### src/rtl/sgm_path_aggregator_lr_pkg.sv
// Shared constants and helpers for the SGM path-aggregation stages (all path directions).
package sgm_path_aggregator_lr_pkg;

  localparam int unsigned SGM_P1_DEFAULT = 1;
  localparam int unsigned SGM_P2_DEFAULT = 8;

  function automatic int unsigned clog2(input int unsigned v);
    int unsigned r;
    r = 0;
    for (int unsigned p = 1; p < v; p = p << 1) r++;
    return r;
  endfunction

endpackage

### src/rtl/sgm_path_aggregator_lr_argmin.sv
// Combinational minimum over INPUTS packed WIDTH-bit words (word i at [WIDTH*i +: WIDTH]).
module sgm_path_aggregator_lr_argmin #(
  parameter int unsigned WIDTH  = 8,
  parameter int unsigned INPUTS = 8
) (
  input  logic [INPUTS*WIDTH-1:0] vals_i,
  output logic [WIDTH-1:0]        min_o
);

  always_comb begin
    min_o = vals_i[WIDTH-1:0];
    for (int unsigned i = 1; i < INPUTS; i++) begin
      if (vals_i[i*WIDTH +: WIDTH] < min_o) min_o = vals_i[i*WIDTH +: WIDTH];
    end
  end

endmodule

### src/rtl/sgm_path_aggregator_lr.sv
// Left-to-right SGM path-cost aggregation, one pixel/cycle, 2-cycle latency.
// SGM_AGG_SATURATE_EN: clamp each L word at 2^ACC_WIDTH-1 instead of wrapping.
module sgm_path_aggregator_lr
  import sgm_path_aggregator_lr_pkg::*;
#(
  parameter int unsigned COST_WIDTH  = 6,
  parameter int unsigned ACC_WIDTH   = 8,
  parameter int unsigned DISPARITIES = 8,
  parameter int unsigned P1          = SGM_P1_DEFAULT,
  parameter int unsigned P2          = SGM_P2_DEFAULT
) (
  input  logic                              clk,
  input  logic                              rst_n,
  input  logic                              in_valid,
  input  logic                              in_first,
  input  logic [DISPARITIES*COST_WIDTH-1:0] in_costs,
  output logic                              out_valid,
  output logic                              out_first,
  output logic [DISPARITIES*ACC_WIDTH-1:0]  out_costs,
  output logic [ACC_WIDTH-1:0]              out_min
);

  localparam int unsigned AW = ACC_WIDTH;
  localparam int unsigned CW = COST_WIDTH;
  localparam int unsigned D  = DISPARITIES;
  localparam logic [AW:0] P1_X = (AW+1)'(P1);
  localparam logic [AW:0] P2_X = (AW+1)'(P2);
`ifdef SGM_AGG_SATURATE_EN
  localparam bit SAT_EN = 1'b1;
`else
  localparam bit SAT_EN = 1'b0;
`endif

  if (D < 2 || (1 << clog2(D)) != D) begin : g_bad_disp
    $error("DISPARITIES must be a power of two >= 2");
  end
  if (AW < CW) begin : g_bad_width
    $error("ACC_WIDTH must be >= COST_WIDTH");
  end

  logic          s1_valid_q, s1_first_q;
  logic [D*AW-1:0] s1_costs_q, costs_ext;
  logic          out_valid_q, out_first_q, have_prev_q;
  logic [D*AW-1:0] out_costs_q, out_costs_d;
  logic [AW-1:0]   out_min_q, out_min_d;
  logic          restart;
  logic [AW:0]     min_prev_x;

  for (genvar d = 0; d < D; d++) begin : g_ext
    assign costs_ext[d*AW +: AW] = AW'(in_costs[d*CW +: CW]);
  end

  always_ff @(posedge clk or negedge rst_n) begin
    if (!rst_n) begin
      s1_valid_q <= 1'b0;
      s1_first_q <= 1'b0;
      s1_costs_q <= '0;
    end else begin
      s1_valid_q <= in_valid;
      s1_first_q <= in_valid & in_first;
      if (in_valid) s1_costs_q <= costs_ext;
    end
  end

  assign restart    = s1_first_q | ~have_prev_q;
  assign min_prev_x = {1'b0, out_min_q};

  // Edge disparities simply omit the missing neighbour candidate.
  for (genvar d = 0; d < D; d++) begin : g_lane
    logic [AW:0] l_self, best0, best1, best, l_sum;
    logic [AW-1:0] l_red;

    assign l_self = {1'b0, out_costs_q[d*AW +: AW]};
    assign best0  = (l_self < min_prev_x + P2_X) ? l_self : min_prev_x + P2_X;

    if (d > 0) begin : g_lo
      logic [AW:0] l_lo;
      assign l_lo  = {1'b0, out_costs_q[(d-1)*AW +: AW]} + P1_X;
      assign best1 = (l_lo < best0) ? l_lo : best0;
    end else begin : g_lo_none
      assign best1 = best0;
    end

    if (d < D-1) begin : g_hi
      logic [AW:0] l_hi;
      assign l_hi = {1'b0, out_costs_q[(d+1)*AW +: AW]} + P1_X;
      assign best = (l_hi < best1) ? l_hi : best1;
    end else begin : g_hi_none
      assign best = best1;
    end

    // best >= min_prev, so the subtraction cannot go negative.
    assign l_sum = best - min_prev_x + {1'b0, s1_costs_q[d*AW +: AW]};
    assign l_red = (SAT_EN && l_sum[AW]) ? '1 : l_sum[AW-1:0];
    assign out_costs_d[d*AW +: AW] = restart ? s1_costs_q[d*AW +: AW] : l_red;
  end

  sgm_path_aggregator_lr_argmin #(
    .WIDTH  (AW),
    .INPUTS (D)
  ) u_min (
    .vals_i (out_costs_d),
    .min_o  (out_min_d)
  );

  always_ff @(posedge clk or negedge rst_n) begin
    if (!rst_n) begin
      out_valid_q <= 1'b0;
      out_first_q <= 1'b0;
      out_costs_q <= '0;
      out_min_q   <= '0;
      have_prev_q <= 1'b0;
    end else begin
      out_valid_q <= s1_valid_q;
      out_first_q <= s1_first_q;
      if (s1_valid_q) begin
        out_costs_q <= out_costs_d;
        out_min_q   <= out_min_d;
        have_prev_q <= 1'b1;
      end
    end
  end

  assign out_valid = out_valid_q;
  assign out_first = out_first_q;
  assign out_costs = out_costs_q;
  assign out_min   = out_min_q;

endmodule

### config.mk
export PLATFORM = ihp-sg13g2
export DESIGN_NAME = sgm_path_aggregator_lr
export DESIGN_NICKNAME = d
export VERILOG_FILES = /design/src/rtl/sgm_path_aggregator_lr_pkg.sv /design/src/rtl/sgm_path_aggregator_lr_argmin.sv /design/src/rtl/sgm_path_aggregator_lr.sv
export SDC_FILE = /design/constraint.sdc
export NUM_CORES = 1
export LEC_CHECK = 0
export BUFFER_PORTS_ARGS = -buffer_cell sg13g2_buf_2
export CORE_MARGIN = 20
export CORE_UTILIZATION = 40
export CTS_BUF_LIST = sg13g2_buf_4 sg13g2_buf_8
export CTS_CLUSTER_SIZE = 6
export DETAILED_ROUTE_END_ITERATION = 16
export RECOVER_POWER = 25
export SLEW_MARGIN = 10
export SYNTH_ARGS = -nofsm -noshare
export SYNTH_HDL_FRONTEND = slang
export SYNTH_SLANG_ARGS = --single-unit
### constraint.sdc
create_clock -name clk -period 8.4 [get_ports clk]
set_input_delay 0.42 -clock clk [delete_from_list [all_inputs] [get_ports clk]]
set_output_delay 0.42 -clock clk [all_outputs]
set_load 0.05 [all_outputs]
Yosys cells after proc, flatten, opt, wreduce, memory -nomap -nowiden
Index checks and enable logic that the tools add are counted.
{ "totals": {"reg_bits": 125, "input_bits": 52, "wordCells": 102} }
{ "classes": {"magnitude_cmp": 29, "n_addsub": 25, "bitwise_logic": 3, "mux": 37} }
{ "ops": {"columns": ["op", "count"], "rows": [
  ["$mux 8", 23],
  ["$lt 9x9->1", 14],
  ["$mux 9", 14],
  ["$add 8x1->9 const B", 8],
  ["$lt 8x9->1", 8],
  ["$add 8x6->8", 8],
  ["$sub 8x8->8", 8],
  ["$lt 8x8->1", 7],
  ["$add 8x4->9 const B", 1],
  ["$and 1x1->1", 1],
  ["$not 1->1", 1],
  ["$or 1x1->1", 1]
]} }

Longest topological paths before layout
Gate-level depths: netlist of the first run.
{ "logic_depth": {"ltp_word": 24, "depth_mapped": 77, "mapped_depth_nobuf": 48} }

Modules after synthesis
Synthesis of the first run repeated with hierarchy kept, for this count alone.
{ "hier_totals": {"hier_cells": 3829, "area_unflattened_um2": 43662.0} }
{ "modules_own_cells": {"columns": ["module", "area_per_inst_um2", "cells_per_inst", "instances"], "rows": [
  ["sgm_path_aggregator_lr", 38295.5, 3289, 1],
  ["sgm_path_aggregator_lr_argmin", 5366.5, 540, 1]
]} }

Least setup slack after synthesis of the first run
OpenSTA, ideal clock, no wires.
{ "synth_timing": {"path_type": "register -> register", "from": "register out_min_q[4] (netlist: out_min[4])", "to": "register out_min_q[0] (netlist: out_min[0])", "stages_incl_launch_ff": 76, "n_path_buf": 27, "arrival_ns": 8.397, "slack_ns": -0.124, "path_cell_list": "dfrbpq_1 > buf_8 > nand2_2 > xnor2_1 > buf_8 > a221oi_1 > buf_4 > and2_2 > buf_8 > a21o_2 > buf_8 > mux2_2 > buf_8 > a221oi_1 > a221oi_1 > buf_8 > mux2_1 > buf_8 > (+40 left out) > buf_4 > mux2_2 > buf_8 > a221oi_1 > o21ai_1 > a21o_2 > buf_8 > and2_1 > buf_8 > or4_1 > and3_1 > o21ai_1 > a22oi_1 > o21ai_1 > and3_2 > buf_4 > o21ai_1 > o21ai_1"} }
{ "synth_via": {"elab_chain_len": 24} }
{ "synth_lines": {"columns": ["element", "line", "source"], "rows": [
  ["start: declaration", "sgm_path_aggregator_lr.sv:45", "logic [AW-1:0] out_min_q, out_min_d;"],
  ["start signal: assignment", "sgm_path_aggregator_lr.sv:118", "out_min_q <= out_min_d;"],
  ["$add 8x4->9", "sgm_path_aggregator_lr.sv:74", "assign best0 = (l_self < min_prev_x + P2_X) ? l_self : min_prev_x + P2_X;"],
  ["$lt 8x9->1", "sgm_path_aggregator_lr.sv:74", null],
  ["$mux 9", "sgm_path_aggregator_lr.sv:74", null],
  ["$lt 9x9->1", "sgm_path_aggregator_lr.sv:79", "assign best1 = (l_lo < best0) ? l_lo : best0;"],
  ["$mux 9", "sgm_path_aggregator_lr.sv:79", null],
  ["$lt 9x9->1", "sgm_path_aggregator_lr.sv:87", "assign best = (l_hi < best1) ? l_hi : best1;"],
  ["$mux 8", "sgm_path_aggregator_lr.sv:87", null],
  ["$sub 8x8->8", "sgm_path_aggregator_lr.sv:93", "assign l_sum = best - min_prev_x + {1'b0, s1_costs_q[d*AW +: AW]};"],
  ["(+8 left out)", null, null],
  ["$lt 8x8->1", "sgm_path_aggregator_lr_argmin.sv:13", "if (vals_i[i*WIDTH +: WIDTH] < min_o) min_o = vals_i[i*WIDTH +: WIDTH];"],
  ["$mux 8", "sgm_path_aggregator_lr_argmin.sv:13", null],
  ["$lt 8x8->1", "sgm_path_aggregator_lr_argmin.sv:13", null],
  ["$mux 8", "sgm_path_aggregator_lr_argmin.sv:13", null],
  ["$lt 8x8->1", "sgm_path_aggregator_lr_argmin.sv:13", null],
  ["$mux 8", "sgm_path_aggregator_lr_argmin.sv:13", null],
  ["$lt 8x8->1", "sgm_path_aggregator_lr_argmin.sv:13", null],
  ["$mux 8 (*)", "sgm_path_aggregator_lr_argmin.sv:13", null]
]} }
Every way passes the cells marked *; elsewhere a longest branch is shown, timed or not.
A chain may end at the register's enable or synchronous reset.

Worst setup path after layout of the first run
{ "layout_timing": {"from": "register out_min_q[5] (netlist: out_min[5])", "to": "register out_min_q[4] (netlist: out_min[4])"} }
Same word-level chain as after synthesis.

==> impl_metrics.env, run 1 <==
export IMPL_dieArea_um2=145000
export IMPL_viasPerCell=7.09
export IMPL_drc_errors=0
export IMPL_n_fill_cell=7556
export IMPL_netlist_area_um2=46400
export IMPL_grt_pass1_vias=27500
export IMPL_status="finished, violations left"
export IMPL_min_to="out_first"
export IMPL_crit_top_cell="a221oi_1"
export IMPL_drv_fanout=1
export IMPL_avgSynthCellArea_um2=11.6
export IMPL_setup_slack_ps=-179
export IMPL_area_growth_pct=3.00
export IMPL_path_buf_inv=13
export IMPL_fin_tns_setup_ps=-973
export IMPL_yosysWarnings=1
export IMPL_r2r_start="out_min[5]"
export IMPL_start_util=0.405
export IMPL_vias=30400
export IMPL_finClkSkew_ps=12.4
export IMPL_critPathSlowestCell="or4_1"
export IMPL_hold_class="register to register"
export IMPL_ios=126
export IMPL_instances_no_fill=4286
export IMPL_cts_made_buffers=49
export IMPL_dieHeight_um=380
export IMPL_worst_pin_slew_ps=539
export IMPL_fmax_mhz=117
export IMPL_grt_pass1_wl_mm=207
export IMPL_arrival_ps=8780
export IMPL_cts_root_buf="buf_8"
export IMPL_rsz0062_at_grt="true"
export IMPL_cp_slowest_stage_delay_ps=300
export IMPL_cp_top_family="compound AO/OA/AOI/OAI gates"
export IMPL_nWellTaps=0
export IMPL_cp_start_kind="register"
export IMPL_grt_max_degree=17
export IMPL_dp_slack_ps=-285
export IMPL_cts_tree="done"
export IMPL_place_congestion=0.580
export IMPL_utilization=0.417
export IMPL_worst_setup_path_type="register to register"
export IMPL_end_kind="register"
export IMPL_finalWirelength_mm=144
export IMPL_maxCapViolations=0
export IMPL_ant_nets=0
export IMPL_clkTransAtPathRegs_ps=30
export IMPL_antenna_cells=0
export IMPL_holdBufCountCts=0
export IMPL_worstPathRequired_ps=8600
export IMPL_hold_viol_final=0
export IMPL_crit_fanout=8
export IMPL_r2r_end="out_min[4]"
export IMPL_synthesis_nets=4051
export IMPL_min_period_ps=8580
export IMPL_ys_top_cells_by_area="dfrbpq_1, mux2_1, o21ai_1"
export IMPL_cts_buffer_depth=3
export IMPL_synthCells=3999
export IMPL_die_w_um=380
export IMPL_synth_top_area_cell="dfrbpq_1"
export IMPL_drtPass1Iterations=5
export IMPL_yosysTopAreaCellShare=0.132
export IMPL_grt_use_total=0.125
export IMPL_portBuffers=125
export IMPL_row_count=89
export IMPL_ys_seq_area_frac=0.132
export IMPL_grt_overflow=0
export IMPL_drv_slew=0
export IMPL_synth_distinct_cells=46
export IMPL_htree_levels=5
export IMPL_rr_worst_depth=60
export IMPL_drt_iter0_drc=2797
export IMPL_layout_worst_path_cycle_share=1.02
export IMPL_clock_latency_ps=330
export IMPL_violations="max-fanout violations, negative setup slack"
export IMPL_nNetsFinal=4336
export IMPL_wl_per_cell_um=33.7
export IMPL_min_from="s1_first_q"
export IMPL_reg2reg_slack_ps=-180
export IMPL_coreArea_um2=114000
export IMPL_crit_cells=60
export IMPL_ys_ff_latch=125
export IMPL_antenna_found_initial=0
export IMPL_drive_gt1_frac=0.0940
export IMPL_relSlewSlack=0.785
export IMPL_setup_viol=6
export IMPL_min_path_cells=0
export IMPL_cts_sinks=125
export IMPL_place_inst=4156
export IMPL_dpl_hpwl_mm=120
## cell type report
| cell class | instances | area (µm²) | share of cell area |
|---|---|---|---|
| multi-input cells | 3123 | 32900 | 0.688 |
| clock inverters | 4 | 21.8 | 0.000456 |
| repair buffers | 830 | 6710 | 0.141 |
| flip-flops and latches | 125 | 6140 | 0.128 |
| clock buffers | 49 | 1160 | 0.0242 |
| inverters | 155 | 871 | 0.0182 |
## synthesized netlist by cell type, drive strengths merged
| master | n |
|---|---|
| and3 | 46 |
| o21ai | 379 |
| dfrbpq | 125 |
| or4 | 44 |
| a21o | 114 |
| xor2 | 46 |
| inv | 155 |
| or2 | 67 |
| buf | 595 |
| and2 | 85 |
| nand2 | 417 |
| nor4 | 63 |
| or3 | 28 |
| nor2b | 60 |
| nand3 | 138 |
| and4 | 30 |
| dlygate4sd2 | 1 |
| nor3 | 93 |
| a21oi | 301 |
| nor2 | 384 |
| xnor2 | 215 |
| a221oi | 131 |
| nand3b | 28 |
| a22oi | 100 |
| nand2b | 103 |
| nand4 | 56 |
| mux2 | 195 |
## registers in the layout (all words and copies together), names as in the netlist
name and cells:
have_prev_q 1, out_costs 64, out_first 1, out_min 8, out_valid 1, s1_costs_q 48, s1_first_q 1, s1_valid_q 1
## cell usage in the layout (no fill, tap or decap), types with 44 or more instances in the layout
cell,count
mux2_1,187
dfrbpq_1,118
inv_1,150
nor2b_1,58
a21oi_1,276
or2_1,66
o21ai_1,379
a221oi_1,131
a21o_1,106
a22oi_1,100
nand3_1,138
and2_1,83
nor3_1,84
nor4_1,49
buf_8,64
xnor2_1,215
nand2_1,408
nand4_1,56
nand2b_1,99
buf_2,204
or4_1,44
nor2_1,372
xor2_1,46
buf_1,601
## stage by stage
step	hold WS (ps)	instance area [µm²]
2_1_floorplan	191	46400
3_3_place_gp	209	45600
3_5_place_dp	214	45600
4_1_cts	206	47200
5_1_grt	187	47800
6_report	216	47800
## routing by layer
metal / wire length, µm / share of wire / global-route usage / up-vias
Metal1: - / - / - / 14300
Metal4: 17100 / 0.12 / 0.0192 / 67
Metal5: 631 / 0.0044 / 0.000378 / -
Metal2: 63800 / 0.44 / 0.294 / 14100
Metal3: 62900 / 0.44 / 0.199 / 1912
## how the worst max path moves through the flow
| stage | from | to |
|---|---|---|
| finish | out_min[5] | out_min[4] |
| global route | out_min[3] | out_min[4] |
| CTS | out_min[3] | out_min[0] |
| detailed placement | out_min[5] | out_min[4] |
| global placement | out_min[5] | out_min[4] |
| floorplan | out_min[4] | out_min[0] |
## timing repair
action                                  in CTS  in global routing
hold endpoints to repair                     0                  0
setup buffers                               33                 48
endpoints found under the setup margin       6                  7
pin swaps                                   43                 66
gates cloned                                 0                  0
gates resized for setup                     35                 48
## logic make-up after synthesis
| family | share of synthesized area |
|---|---|
| flops | 0.132 |
| compound gates | 0.231 |
| buf+inv | 0.164 |
| mux | 0.0765 |
| xor+xnor | 0.0817 |
| simple gates | 0.316 |
Power of run 1 is left out: the tool's default activity adds up to more than one toggle a clock period on the data nets, which glitch-free logic cannot reach.
==> inputs of run 2 (changes only) <==
--- a/config.mk
+++ b/config.mk
@@ -6,7 +6,6 @@
 export NUM_CORES = 1
 export LEC_CHECK = 0
 export BUFFER_PORTS_ARGS = -buffer_cell sg13g2_buf_2
-export CORE_MARGIN = 20
 export CORE_UTILIZATION = 40
 export CTS_BUF_LIST = sg13g2_buf_4 sg13g2_buf_8
 export CTS_CLUSTER_SIZE = 6
==> run 2 against run 1 <==
Compared with the run above: the run still ends with max-fanout violations, negative setup slack unresolved; maximum frequency down 0.54%; routed wire length barely moved; sequential share of layout area down 0.29 points; first-iteration DRC count up 5.5%; register-to-register slack lost 50 ps; critical path depth is 3 higher; die area is 2.6% lower; worst hold slack better by 16 ps; final cell count rose by 3.1%; core utilization grew 0.99 points; flip-flop and latch count unchanged.
==> impl_metrics.env, run 2 (synthesis results as in run 1) <==
export IMPL_grt_max_degree=17
export IMPL_dr_wl_metal4_mm=17.0
export IMPL_grt_pass1_vias=27700
export IMPL_final_cell_mix="buf_1, nand2_1, o21ai_1, nor2_1, a21oi_1"
export IMPL_area_growth_pct=5.29
export IMPL_rsz0062_at_grt="true"
export IMPL_final_common_cell="buf_1"
export IMPL_antenna_found_initial=0
export IMPL_status="finished, violations left"
export IMPL_maxCapViolations=0
export IMPL_finalWirelength_mm=144
export IMPL_row_count=89
export IMPL_relSlewSlack=0.806
export IMPL_clkTransAtPathRegs_ps=20
export IMPL_cp_startpoint="out_min[5]"
export IMPL_place_congestion=0.593
export IMPL_cts_sinks=125
export IMPL_largest_reg_flops=64
export IMPL_start_util=0.406
export IMPL_grt_overflow=0
export IMPL_fmax_mhz=116
export IMPL_worstPathRequired_ps=8590
export IMPL_ios=126
export IMPL_vias=31000
export IMPL_layout_worst_path_cycle_share=1.03
export IMPL_critPathSlowestCell="or4_1"
export IMPL_finClkSkew_ps=18.3
export IMPL_hold_class="register to register"
export IMPL_dieHeight_um=375
export IMPL_cts_made_buffers=49
export IMPL_wl_metal2_mm=63.4
export IMPL_wl_metal3_mm=63.3
export IMPL_cp_slowest_stage_delay_ps=270
export IMPL_dpl_hpwl_mm=120
export IMPL_drv_fanout=1
export IMPL_r2r_start="out_min[5]"
export IMPL_cts_buffer_depth=3
export IMPL_ant_nets=0
export IMPL_wl_per_cell_um=32.7
export IMPL_htree_levels=5
export IMPL_portBuffers=125
export IMPL_cts_tree="done"
export IMPL_worst_setup_path_type="register to register"
export IMPL_drc_errors=0
export IMPL_viasPerCell=7.01
export IMPL_crit_fanout=7
export IMPL_setup_viol=6
export IMPL_crit_top_cell="a221oi_1"
export IMPL_grt_pass1_wl_mm=208
export IMPL_cp_start_kind="register"
export IMPL_hold_viol_final=0
export IMPL_nNetsFinal=4468
export IMPL_nWellTaps=0
export IMPL_worst_pin_slew_ps=487
export IMPL_setup_slack_ps=-226
export IMPL_violations="max-fanout violations, negative setup slack"
export IMPL_fin_area_um2=48800
export IMPL_arrival_ps=8820
export IMPL_dieArea_um2=141000
export IMPL_clock_latency_ps=340
export IMPL_grt_use_total=0.127
export IMPL_die_w_um=375
export IMPL_holdBufCountCts=0
export IMPL_min_period_ps=8630
export IMPL_cts_root_buf="buf_8"
export IMPL_dpl_instance_area_um2=46600
export IMPL_min_from="s1_first_q"
export IMPL_utilization=0.427
export IMPL_end_kind="register"
export IMPL_drive_gt1_frac=0.0924
export IMPL_drv_slew=0
export IMPL_coreArea_um2=114000
export IMPL_drt_iter0_drc=2952
export IMPL_drtPass1Iterations=5
==> run 2: cell types whose count changed in the layout (fill, tap and decap cells not counted), sizes merged <==
| cell | delta |
|---|---|
| buf | +132 |
| inv | -1 |
| antennanp | +1 |
==> run 2: metal layers <==
metal	GRT usage	up-vias	share of wire
Metal1	-	14600	-
Metal2	0.301	14400	0.44
Metal3	0.202	1900	0.44
Metal4	0.0163	69	0.12
Metal5	0.000745	-	0.0049
==> run 2: worst max-delay path: cells and delay by family (launching register included) <==
kind | cells | cell delay (ps)
AND/OR/NAND/NOR | 14 | 1900
flip-flops | 1 | 250
AO/OA/AOI/OAI | 29 | 3890
multiplexers | 4 | 710
buffers and inverters | 16 | 1700
==> run 2: final cells by class <==
cell class	count	area, µm²
Inverter	155	869
Antenna cell	1	5.44
Sequential cell	125	6130
Clock buffer	49	1160
Multi-Input combinational cell	3123	32800
Clock inverter	3	16.3
Fill cell	7540	65500
Timing Repair Buffer	962	7840
==> run 2: worst paths after layout <==
kind | endpoint | slack, ps | depth (start not counted)
max | out_min[5] | -230 | 63
min | out_first | 230 | 0
max reg2reg | out_min[5] | -230 | 63
min reg2reg | out_first | 230 | 0
max in group asynchronous | out_costs[2] | 6620 | 5
min in group asynchronous | s1_costs_q[33] | 470 | 1
==> run 2: repair_timing <==
action,4_1_cts,5_1_grt
endpoints found under the hold margin,0,0
setup buffers,34,67
gates resized for setup,31,51
endpoints found under the setup margin,6,7
pin swaps,25,103
==> run 2: metrics by stage <==
step / setup TNS [ps] / hold WS, ps / setup slack [ps] / cells
3_5_place_dp: -1550 / 239 / -267 / 4268
3_3_place_gp: -259 / 235 / -56.7 / 4268
2_1_floorplan: 0 / 191 / 11.1 / 3999
6_report: -1210 / 232 / -226 / 4418
4_1_cts: 0 / 202 / 2.43 / 4354
5_1_grt: -4320 / 176 / -700 / 4417
Power of run 2 is left out for the same reason.
